File: src/rtl/usb_pkg.sv
// usb_pkg: USB constants shared by the EP0 sender, packetizer and request decoder
package usb_pkg;
  localparam logic [3:0] PID_DATA0 = 4'h3;
  localparam logic [3:0] PID_DATA1 = 4'hB;
  localparam int EP0_MAXPKT = 64;
  typedef enum logic [2:0] {IDLE, WAIT_IN, RD, WR, SEND, WAIT_ACK, DONE} ep0_state_e;
endpackage

File: src/rtl/usb_ep0_in_tx.sv
// usb_ep0_in_tx: EP0 IN data stage, streams a descriptor ROM window into the TX FIFO as DATA1/DATA0 chunks
module usb_ep0_in_tx
  import usb_pkg::*;
#(
  parameter int MAXPKT = EP0_MAXPKT,
  parameter int ROM_AW = 9
) (
  input  logic              clk,
  input  logic              rst,
  input  logic              setup_done,
  input  logic [ROM_AW-1:0] romaddr,
  input  logic [7:0]        romnum,
  input  logic              in_token,
  input  logic              ack_rcvd,
  output logic [ROM_AW-1:0] rom_addr,
  input  logic [7:0]        rom_data,
  output logic              push_tx,
  output logic [7:0]        datai_tx,
  input  logic              full_tx,
  output logic              tx_start,
  output logic [3:0]        tx_pid,
  output logic [6:0]        tx_len,
  output logic              busy,
  output logic              done
);
  localparam logic [6:0] MAXLEN = 7'(MAXPKT);
  ep0_state_e state_q, state_d;
  logic [ROM_AW-1:0] base_q, base_d, rom_addr_q, rom_addr_d;
  logic [7:0] rem_q, rem_d;
  logic [6:0] cnt_q, cnt_d, len_q, len_d, len;
  logic [3:0] pid_q, pid_d;
  logic tog_q, tog_d, zlp_q, zlp_d;
  assign len = (rem_q < 8'(MAXPKT)) ? rem_q[6:0] : MAXLEN;
  always_ff @(posedge clk) begin
    if (rst) begin
      state_q    <= IDLE;
      base_q     <= '0;
      rom_addr_q <= '0;
      rem_q      <= '0;
      cnt_q      <= '0;
      len_q      <= '0;
      pid_q      <= PID_DATA1;
      tog_q      <= 1'b1;
      zlp_q      <= 1'b0;
    end else begin
      state_q    <= state_d;
      base_q     <= base_d;
      rom_addr_q <= rom_addr_d;
      rem_q      <= rem_d;
      cnt_q      <= cnt_d;
      len_q      <= len_d;
      pid_q      <= pid_d;
      tog_q      <= tog_d;
      zlp_q      <= zlp_d;
    end
  end
  always_comb begin
    state_d    = state_q;
    base_d     = base_q;
    rom_addr_d = rom_addr_q;
    rem_d      = rem_q;
    cnt_d      = cnt_q;
    len_d      = len_q;
    pid_d      = pid_q;
    tog_d      = tog_q;
    zlp_d      = zlp_q;
    case (state_q)
      WAIT_IN: if (in_token) begin
        cnt_d      = '0;
        rom_addr_d = base_q;
        state_d    = (len == 7'd0) ? SEND : RD;
      end
      RD: state_d = WR;
      WR: if (!full_tx) begin
        cnt_d      = cnt_q + 7'd1;
        rom_addr_d = base_q + ROM_AW'(cnt_d);
        state_d    = (cnt_d == len) ? SEND : RD;
      end
      SEND: state_d = WAIT_ACK;
      WAIT_ACK: if (ack_rcvd) begin
        base_d  = base_q + ROM_AW'(len);
        rem_d   = rem_q - 8'(len);
        tog_d   = ~tog_q;
        zlp_d   = (len == 7'd0) ? 1'b0 : (len == MAXLEN && rem_d == 8'd0) ? 1'b1 : zlp_q;
        state_d = (rem_d == 8'd0 && !zlp_d) ? DONE : WAIT_IN;
      end else if (in_token) begin
        cnt_d      = '0;
        rom_addr_d = base_q;
        state_d    = (len == 7'd0) ? SEND : RD;
      end
      default: ;
    endcase
    if (setup_done) begin
      base_d  = romaddr;
      rem_d   = romnum;
      tog_d   = 1'b1;
      zlp_d   = (romnum == 8'd0);
      state_d = WAIT_IN;
    end
    // PID and length are captured on entry to SEND so they hold until the next packet
    if (state_d == SEND) begin
      pid_d = tog_q ? PID_DATA1 : PID_DATA0;
      len_d = len;
    end
  end
  assign rom_addr = rom_addr_q;
  assign push_tx  = (state_q == WR) && !full_tx;
  assign datai_tx = push_tx ? rom_data : 8'd0;
  assign tx_start = (state_q == SEND);
  assign tx_pid   = pid_q;
  assign tx_len   = len_q;
  assign busy     = (state_q != IDLE) && (state_q != DONE);
  assign done     = (state_q == DONE);
endmodule

File: config.mk
export PLATFORM = asap7
export DESIGN_NAME = usb_ep0_in_tx
export DESIGN_NICKNAME = d
export VERILOG_FILES = /design/src/rtl/usb_pkg.sv /design/src/rtl/usb_ep0_in_tx.sv
export SDC_FILE = /design/constraint.sdc
export NUM_CORES = 1
export LEC_CHECK = 0
export BUFFER_PORTS_ARGS = -buffer_cell BUFx2_ASAP7_75t_R
export CAP_MARGIN = 20
export CORE_MARGIN = 2
export CORE_UTILIZATION = 55
export CORNER = BC
export DETAILED_ROUTE_END_ITERATION = 7
export GPL_ROUTABILITY_DRIVEN = 0
export PLACE_DENSITY = 0.89
export SYNTH_ARGS = -nofsm -noshare
export SYNTH_HDL_FRONTEND = slang
export SYNTH_SLANG_ARGS = --single-unit
File: constraint.sdc
# times in ps, capacitances in fF
create_clock -name clk -period 424 [get_ports clk]
set_clock_uncertainty 5 [all_clocks]
set_input_delay 21.2 -clock clk [delete_from_list [all_inputs] [get_ports clk]]
set_output_delay 21.2 -clock clk [all_outputs]
set_load 10 [all_outputs]
==> run metrics, run 1 <==
top post-synthesis cells by count INVx1_ASAP7_75t_R, DFFHQNx1_ASAP7_75t_R, AND2x2_ASAP7_75t_R, NAND2x1_ASAP7_75t_R, BUFx2_ASAP7_75t_R; Worst Setup End Kind flop; critical register-to-register path startpoint rem_q[6]; post-cts gate resize count 0; flip-flop and latch area roughly 13 sq um; Final Cycle Share 0.919; overall die area 174 sq um; nets@finish 487; min-delay worst type in -> reg; CTS Buffer Depth 2; post-synthesis compound-gate area fraction 0.204; Req. time, crit path between 400 and 500 ps; post-synthesis share of cell area spent on and, or, nand and nor gates 0.295; final critical-path required period approximately 390 ps; total of flip-flops plus latches after synthesis between 40 and 50; Clk pwr share 0.214; most frequent cell after synthesis INVx1_ASAP7_75t_R; GR Util All Layers 0.0696; worst-case register-to-register setup slack about 34 ps; Synth top area share 0.288; post-route cell area 52.8 sq um; area of the mapped netlist ~47 sq um; maximum level of the CTS H-tree 2; effective utilization at floorplan 0.572; worst-skew pair later-pin latency 41 ps; largest net degree at the start of global routing 35; area added between synthesis and finish 13.5%; total clock buffers created by CTS 5; worst rel slew slack 0.613; Hold WS roughly 4.0 ps; arithmetic-cell share of the synthesized area counting full adders, half adders and majority gates 0.0524; Static Leak 0.0338 uW; number of top-level design ports between 60 and 70; Cell variety after synth 38; count of cells along the worst register-to-register path 14; Hold Vio Cnt, Final 0; number of sinks driven by the clock tree 46; share of post-route cells with drive strength above 1 0.417; Internal Dissipation around 230 uW; multi-input logic area approximately 29 sq um; routing usage on M4 0.0244; highest-utilization routing layer at the global route stage M3; Final Worst Setup Slack between 30 and 40 ps; post-synthesis instance total between 300 and 400; total vias in the final route 3596; total net switching power roughly 110 uW; setup repair after global routing missed its margin no; main combinational cell family by area after synthesis simple AND/OR/NAND/NOR gates; post-place setup slack approximately 40 ps; Row Count 33; die extent in x around 13 microns; half-perimeter wire length after detailed placement 770 microns; floorplan die height ~13 microns; max-slew violations 0; vias in the first global route ~3500; area of the core region 81.3 sq um; clock root cell BUFx2_ASAP7_75t_R; cell type contributing the most total cell area after synthesis DFFHQNx1_ASAP7_75t_R; total of endpoints with negative setup slack in the final report 0; M3 Usage GRT 0.145; Vias per Instance 7.02; proportion of synthesized flip-flops having asynchronous set or reset 0; drt wl/cell 1.96 microns; clock transition time at the flip-flop clock pins of the worst setup and hold paths just under 30 ps; ratio of total power to cell area around 6400 nW/um^2; Peak supply drop around 1600 uV; filler cell count in the final layout 440; first-pass GRT wire length between 1.5 and 2 mm; reg2reg end base_q[8]; sequential element share of the synthesized area 0.288; count of input and output buffers just under 60; first element of the critical path rem_q[6]; transition time at the pin with the least slew margin around 120 ps; number of nets with antenna violations after routing 0; Crit Path Category reg -> reg; Synth area leaders DFFHQNx1_ASAP7_75t_R, AND2x2_ASAP7_75t_R, NAND2x1_ASAP7_75t_R; logic gate share of total power 0.262; final sum of negative setup slack 0 ps; end point of the critical path base_q[8]; part of the total power dissipated in sequential elements 0.524; clock tree from TritonCTS done; xor/xnor share of the synthesized area 0.0627; leftover overflow at the end of global routing 0; Post-Route WL between 1 and 1.5 mm; most common flop cell mapped by yosys DFFHQNx1_ASAP7_75t_R; Post-Place Cell Area roughly 51 sq um; number of detailed-routing iterations run before antenna repair 4; Max Clk Rate about 2600 MHz; Antenna diodes 0; DRC viols 0; GR Util M2 0.144; average cell area after synthesis roughly 0.12 sq um; kind of launch point of the worst setup path flop; number of maximum-capacitance constraint violations 0; Iteration-0 DRC Markers between 100 and 150; Max Fanout on Critical Path 14; sw frac 0.324; outcome complete, no violations; number of warnings reported in the yosys synthesis log 1; data arrival time at the worst-slack endpoint 414 ps
[worst max-delay path: stages, from the launching register on]
cell	delay [ps]
DFFHQNx1_ASAP7_75t_R	52
NAND2x1_ASAP7_75t_R	48
INVx2_ASAP7_75t_R	29
NAND2x1_ASAP7_75t_R	23
FAx1_ASAP7_75t_R	27
MAJx2_ASAP7_75t_R	28
MAJx2_ASAP7_75t_R	21
FAx1_ASAP7_75t_R	21
FAx1_ASAP7_75t_R	20
INVx1_ASAP7_75t_R	14
FAx1_ASAP7_75t_R	21
AND3x1_ASAP7_75t_R	22
XOR2x2_ASAP7_75t_R	20
OA21x2_ASAP7_75t_R	17
NOR2x1_ASAP7_75t_R	7
[placed cells by master, fill, tap and decap left out, types with 3 or more instances in the layout]
cell / Yosys / layout
OA31x2_ASAP7_75t_R: 3 / 3
AND2x2_ASAP7_75t_R: 29 / 29
OR5x1_ASAP7_75t_R: 6 / 6
OR2x2_ASAP7_75t_R: 14 / 14
OA211x2_ASAP7_75t_R: 19 / 19
OAI21x1_ASAP7_75t_R: 8 / 8
XOR2x2_ASAP7_75t_R: 4 / 4
INVx1_ASAP7_75t_R: 49 / 49
OR3x1_ASAP7_75t_R: 24 / 24
AOI211x1_ASAP7_75t_R: 6 / 6
NOR2x1_ASAP7_75t_R: 8 / 8
AND4x1_ASAP7_75t_R: 6 / 6
XNOR2x2_ASAP7_75t_R: 12 / 12
FAx1_ASAP7_75t_R: 10 / 10
OA21x2_ASAP7_75t_R: 7 / 7
AND3x1_ASAP7_75t_R: 12 / 12
AO221x1_ASAP7_75t_R: 3 / 3
AOI21x1_ASAP7_75t_R: 9 / 9
OR4x1_ASAP7_75t_R: 10 / 10
AO21x1_ASAP7_75t_R: 19 / 19
DFFHQNx1_ASAP7_75t_R: 46 / 46
BUFx2_ASAP7_75t_R: 26 / 89
MAJx2_ASAP7_75t_R: 3 / 3
NAND2x1_ASAP7_75t_R: 29 / 29
[registers in the layout, indices dropped and copies added, names as in the netlist]
register,flops
tx_pid,1
cnt_q,7
tx_len,7
zlp_q,1
base_q,9
tog_q,1
rem_q,8
rom_addr,9
state_q,3
[layout make-up]
cell class              instances  area share
well taps                      66      0.0365
repair buffers                 82       0.113
flip-flops and latches         46       0.254
tie cells                       3     0.00249
multi-input cells             257       0.541
clock buffers                   7     0.00967
inverters                      51      0.0428
[repair_timing]
action	in CTS	in global routing
endpoints found under the hold margin	17	0
hold buffers	23	0
setup buffers	0	0
endpoints found under the setup margin	0	0
[through the flow]
stage / power, uW / utilization / instances
floorplan: 255 / - / 385
global placement: 267 / 0.622 / 482
detailed placement: 268 / 0.622 / 482
CTS: 339 / 0.649 / 512
global route: 349 / 0.649 / 512
finish: 339 / 0.649 / 512
[power groups by stage]
stage,Sequential [uW],Combinational [uW],Clock (uW)
CTS,178,88.5,73.1
detailed placement,184,83.7,0
finish,178,88.9,72.7
global route,178,92.5,78.4
floorplan,182,72.8,0
global placement,184,82.8,0
[logic make-up (layout without fill, tap and decap cells)]
group | Yosys count | in the layout
AO/OA/AOI/OAI | 80 | 80
buffers and inverters | 79 | 140
adder cells (fa/ha/maj) | 13 | 13
AND/OR/NAND/NOR | 146 | 146
flip-flops | 46 | 46
other | 2 | 3
XOR/XNOR | 18 | 18
[routing by layer]
layer,wire (microns),part of all wire,up-vias
M3,502,0.50,272
M7,0,0,-
M1,-,-,1389
M6,0,0,0
M5,46,0.046,0
M2,341,0.34,1881
M4,115,0.11,54
[worst min path at each step]
stage                          start   endpoint  slack (ps)  cells after the start
final                     romaddr[3]  base_q[3]           4                      3
after global routing      romaddr[3]  base_q[3]           2                      3
after CTS                 romaddr[3]  base_q[3]           4                      3
after detailed placement   romnum[3]   rem_q[3]          33                      3
after global placement     romnum[5]   rem_q[5]          33                      3
after floorplan            romnum[3]   rem_q[3]          19                      2
Note: power is estimated with default switching activity, not from simulation.
==> inputs of run 2 (changes only) <==
- CORE_UTILIZATION: 55 -> 52
- PLACE_DENSITY: 0.89 -> 0.88
- clock period: 424 -> 315 ps (I/O delays scaled with it)
==> run metrics, run 2 (synthesis gave the netlist of run 1 again) <==
number of maximum-capacitance constraint violations 0; Post-Route WL roughly 1.0 mm; area added between synthesis and finish 18.8%; GR Util All Layers 0.0698; Final Cycle Share 0.993; Vias per Instance a little under 7; Antenna diodes 0; final critical-path required period about 310 ps; half-perimeter wire length after detailed placement between 800 and 900 microns; reg2reg end rom_addr[7]; overall die area ~180 sq um; most common cell after layout, fill and taps aside BUFx2_ASAP7_75t_R; M3 Usage GRT 0.145; Max Fanout on Critical Path 4; min-delay worst type in -> reg; final core utilization 0.640; first element of the critical path base_q[0]; first-pass GRT wire length roughly 1.7 mm; Req. time, crit path roughly 340 ps; effective utilization at floorplan 0.539; setup repair after global routing missed its margin yes; number of detailed-routing iterations run before antenna repair 4; commonest non-fill, non-tap cells in the layout BUFx2_ASAP7_75t_R, INVx1_ASAP7_75t_R, DFFHQNx1_ASAP7_75t_R, AND2x2_ASAP7_75t_R, NAND2x1_ASAP7_75t_R; largest net degree at the start of global routing 34; CP Cell Sequence INVx1 -> AND2x2 -> FAx1 -> FAx1 -> FAx1 -> FAx1 -> FAx1 -> INVx1 -> MAJx2 -> NAND3x1 -> AND3x1 -> OA21x2; nets@finish 508; Hold WS around 2.5 ps; maximum level of the CTS H-tree 2; crit-path max cell delay between 50 and 60 ps; worst-skew pair later-pin latency 42 ps; clock root cell BUFx2_ASAP7_75t_R; ratio of total power to cell area between 9000 and 10000 nW/um^2; count of cells along the worst register-to-register path 12; vias in the first global route between 3000 and 4000; cell mode on critical path FAx1_ASAP7_75t_R; DRC viols 0; worst-case register-to-register setup slack between 2 and 2.5 ps; kind of launch point of the worst setup path flop; Peak supply drop a little under 3000 uV; flip-flop and latch area between 10 and 15 sq um; transition time at the pin with the least slew margin 113 ps; number of sinks driven by the clock tree between 40 and 50; Max Clk Rate roughly 3200 MHz; final std cells w/o fill around 540; worst rel slew slack 0.646; data arrival time at the worst-slack endpoint 341 ps; CTS Buffer Depth 2; leftover overflow at the end of global routing 0; end point of the critical path rom_addr[7]; filler cell count in the final layout 420; number of top-level design ports 63; clock tree from TritonCTS done; die extent in x ~13 microns; Worst Setup End Kind flop; Static Leak roughly 0.037 uW; Post-Place Cells 501; total of endpoints with negative setup slack in the final report 0; slowest stage cell on the critical path DFFHQNx1_ASAP7_75t_R; area of the core region approximately 86 sq um; highest-utilization routing layer at the global route stage M2; outcome complete, no violations; total clock buffers created by CTS 5; routing usage on M4 0.0198; Final Total Pwr between 500 and 600 uW; count of input and output buffers 59; clock transition time at the flip-flop clock pins of the worst setup and hold paths about 33 ps; number of stages on the worst hold path 4; Row Count 34; Hold Vio Cnt, Final 0; share of post-route cells with drive strength above 1 0.455; max-slew violations 0; Iteration-0 DRC Markers 74; drt wl/cell ~1.9 microns; critical register-to-register path startpoint base_q[0]; total vias in the final route ~3700; multi-input logic area roughly 29 sq um; floorplan die height 13.5 microns; GR Util M2 0.154; number of nets with antenna violations after routing 0; Crit Path Category reg -> reg
[run 2: worst min-delay path by stage]
stage                           from         to  slack (ps)
final                      romnum[6]      zlp_q           3
after global routing      romaddr[6]  base_q[6]         0.4
after CTS                 romaddr[8]  base_q[8]         0.9
after detailed placement   romnum[4]   rem_q[4]          28
after global placement     romnum[5]   rem_q[5]          27
after floorplan            romnum[3]   rem_q[3]          14
[run 2: metal layers]
layer | share of wire | wire length, microns
M7 | 0 | 0
M6 | 0 | 0
M5 | 0.040 | 41
M4 | 0.097 | 101
M3 | 0.50 | 520
M2 | 0.36 | 373
[run 2: power breakdown]
group	internal [uW]	switching [uW]	total [uW]	leakage, uW
Clock	66.8	75.4	142	0.000723
Combinational	56.1	74.1	130	0.0284
Sequential	229	8.41	238	0.00755
[run 2: area by class of cell]
cell class	count	share of cell area
sequential	46	0.244
tie	3	0.00238
multi-input combinational	257	0.519
inverter	51	0.0409
clock inverter	1	0.00132
clock buffer	7	0.0150
timing repair buffer	103	0.142
tap	68	0.0359
[run 2: timing repair]
item                       in CTS  in global routing
hold endpoints to repair       17                  0
setup endpoints to repair       0                 11
hold buffers                   26                  0
setup buffers                   0                  1
gates resized for setup         0                  2
[run 2: through the flow]
step	worst slack, ps	instance area [sq um]	TNS [ps]
2_1_floorplan	-18.5	46.8	-24.0
3_3_place_gp	8.09	52.3	0
3_5_place_dp	1.42	52.3	0
4_1_cts	2.76	55.1	0
5_1_grt	-6.90	55.2	-10.7
6_report	2.13	55.2	0
[run 2: worst max-delay path: cells and delay by family (launching register included)]
| kind | cells | cell delay, ps |
|---|---|---|
| adder cells (fa/ha/maj) | 6 | 151 |
| flip-flops | 1 | 52 |
| AND/OR/NAND/NOR | 3 | 54 |
| buffers and inverters | 2 | 26 |
| AO/OA/AOI/OAI | 1 | 16 |
==> inputs of run 3 (changes only) <==
- CORE_ASPECT_RATIO: unset -> 2
==> run metrics, run 3 (synthesis gave the netlist of run 1 again) <==
number of maximum-capacitance constraint violations 0; Final Cycle Share 0.981; number of detailed-routing iterations run before antenna repair 4; CTS Buffer Depth 2; share of post-route cells with drive strength above 1 0.459; half-perimeter wire length after detailed placement just under 900 microns; transition time at the pin with the least slew margin 109 ps; nets@finish ~500; crit-path max cell delay roughly 50 ps; worst rel slew slack 0.658; leftover overflow at the end of global routing 0; area of the core region 85.4 sq um; total of endpoints with negative setup slack in the final report 0; largest delay contributor family on the critical path adder cells; vias in the first global route about 3700; Antenna diodes 0; total buffers and inverters traversed by the critical path 2; Req. time, crit path about 350 ps; Hold Vio Cnt, Final 0; outcome complete, no violations; Max Fanout on Critical Path 4; first-pass GRT wire length approximately 1.7 mm; number of sinks driven by the clock tree 46; min-delay worst type in -> reg; Hold WS about 0.45 ps; Row Count 48; Post-Route WL roughly 1.1 mm; post-cts gate resize count 0; cell mode on critical path FAx1_ASAP7_75t_R; length of routed wiring on M2 about 300 microns; worst-skew pair later-pin latency ~44 ps; kind of launch point of the worst setup path flop; floorplan die height 17.4 microns; Static Leak around 0.037 uW; effective utilization at floorplan 0.545; number of buffers added for setup after CTS 0; count of input and output buffers approximately 60; max-slew violations 0; post-route cell area 56.4 sq um; total clock buffers created by CTS 5; Peak supply drop roughly 2300 uV; commonest non-fill, non-tap cells in the layout BUFx2_ASAP7_75t_R, INVx1_ASAP7_75t_R, DFFHQNx1_ASAP7_75t_R, AND2x2_ASAP7_75t_R, NAND2x1_ASAP7_75t_R; Worst Setup End Kind flop; die extent in x ~11 microns; DRC viols 0; Max Clk Rate ~3200 MHz; Routed M4 length a little over 100 microns; number of nets with antenna violations after routing 0; GR Util All Layers 0.0723; sum of M3 wire segment lengths after detailed routing between 600 and 700 microns; Iteration-0 DRC Markers 57; clock tree from TritonCTS done; drt wl/cell roughly 1.9 microns; most common cell after layout, fill and taps aside BUFx2_ASAP7_75t_R; clock root cell BUFx4_ASAP7_75t_R; total vias in the final route 3762; overall die area about 190 sq um; clock transition time at the flip-flop clock pins of the worst setup and hold paths between 20 and 25 ps; setup repair after global routing missed its margin yes; ratio of total power to cell area around 9000 nW/um^2; slowest stage cell on the critical path DFFHQNx1_ASAP7_75t_R; CP Cell Sequence INVx1 -> AND2x2 -> FAx1 -> FAx1 -> FAx1 -> FAx1 -> FAx1 -> INVx1 -> MAJx2 -> NAND3x1 -> AND3x1 -> OA21x2; area added between synthesis and finish 21.3%; Vias per Instance between 6 and 7; number of top-level design ports 63; Crit Path Category reg -> reg; Post-Place Cell Area between 50 and 60 sq um; largest net degree at the start of global routing 34; final critical-path required period slightly above 300 ps; maximum level of the CTS H-tree 2; data arrival time at the worst-slack endpoint approximately 340 ps
## run 3: per-stage QoR
step	cells	util	setup TNS, ps	setup WS (ps)	total power [uW]
after floorplan	385	-	-24.0	-18.5	344
after global placement	532	0.625	0	10.5	367
after detailed placement	532	0.625	0	3.48	368
after CTS	569	0.661	0	6.33	511
after global routing	569	0.661	-5.09	-5.09	522
final	569	0.661	0	5.95	512
## run 3: routing by layer
layer,share of wire,track usage
M2,0.27,0.110
M3,0.57,0.176
M4,0.092,0.0254
M5,0.062,0.0332
M6,0,0
M7,0,0
## run 3: area by class of cell
cell class                      count  area [sq um]
Clock buffer                        8         0.933
Fill cell                         441          29.0
Inverter                           51          2.26
Multi-Input combinational cell    257          28.7
Sequential cell                    46          13.4
Tap cell                           96          2.80
Tie cell                            3         0.131
Timing Repair Buffer              108          8.16
## run 3: worst paths after layout
| check | startpoint | end | slack [ps] | cells past startpoint |
|---|---|---|---|---|
| max reg2reg | base_q[0] | rom_addr[7] | 6 | 12 |
| max | base_q[0] | rom_addr[7] | 6 | 12 |
| min | romaddr[6] | base_q[6] | 0.4 | 4 |
| min reg2reg | rom_addr[1] | rom_addr[1] | 35 | 1 |
## run 3: what timing repair did
| item | 4_1_cts | 5_1_grt |
|---|---|---|
| hold endpoints to repair | 18 | 0 |
| hold buffers | 29 | 0 |
| setup endpoints to repair | 0 | 2 |
## run 3: report_power, final
group / internal, uW / switching, uW / total, uW
Combinational: 56.7 / 75.1 / 132
Clock: 71.2 / 71.2 / 142
Sequential: 229 / 8.10 / 237
Total: 357 / 154 / 512
## run 3: worst register-to-register path: stages (launching register included)
cell                  delay [ps]
DFFHQNx1_ASAP7_75t_R          50
INVx1_ASAP7_75t_R             12
AND2x2_ASAP7_75t_R            17
FAx1_ASAP7_75t_R              21
FAx1_ASAP7_75t_R              25
FAx1_ASAP7_75t_R              28
FAx1_ASAP7_75t_R              25
FAx1_ASAP7_75t_R              28
INVx1_ASAP7_75t_R             12
MAJx2_ASAP7_75t_R             26
NAND3x1_ASAP7_75t_R           15
AND3x1_ASAP7_75t_R            20
OA21x2_ASAP7_75t_R            15
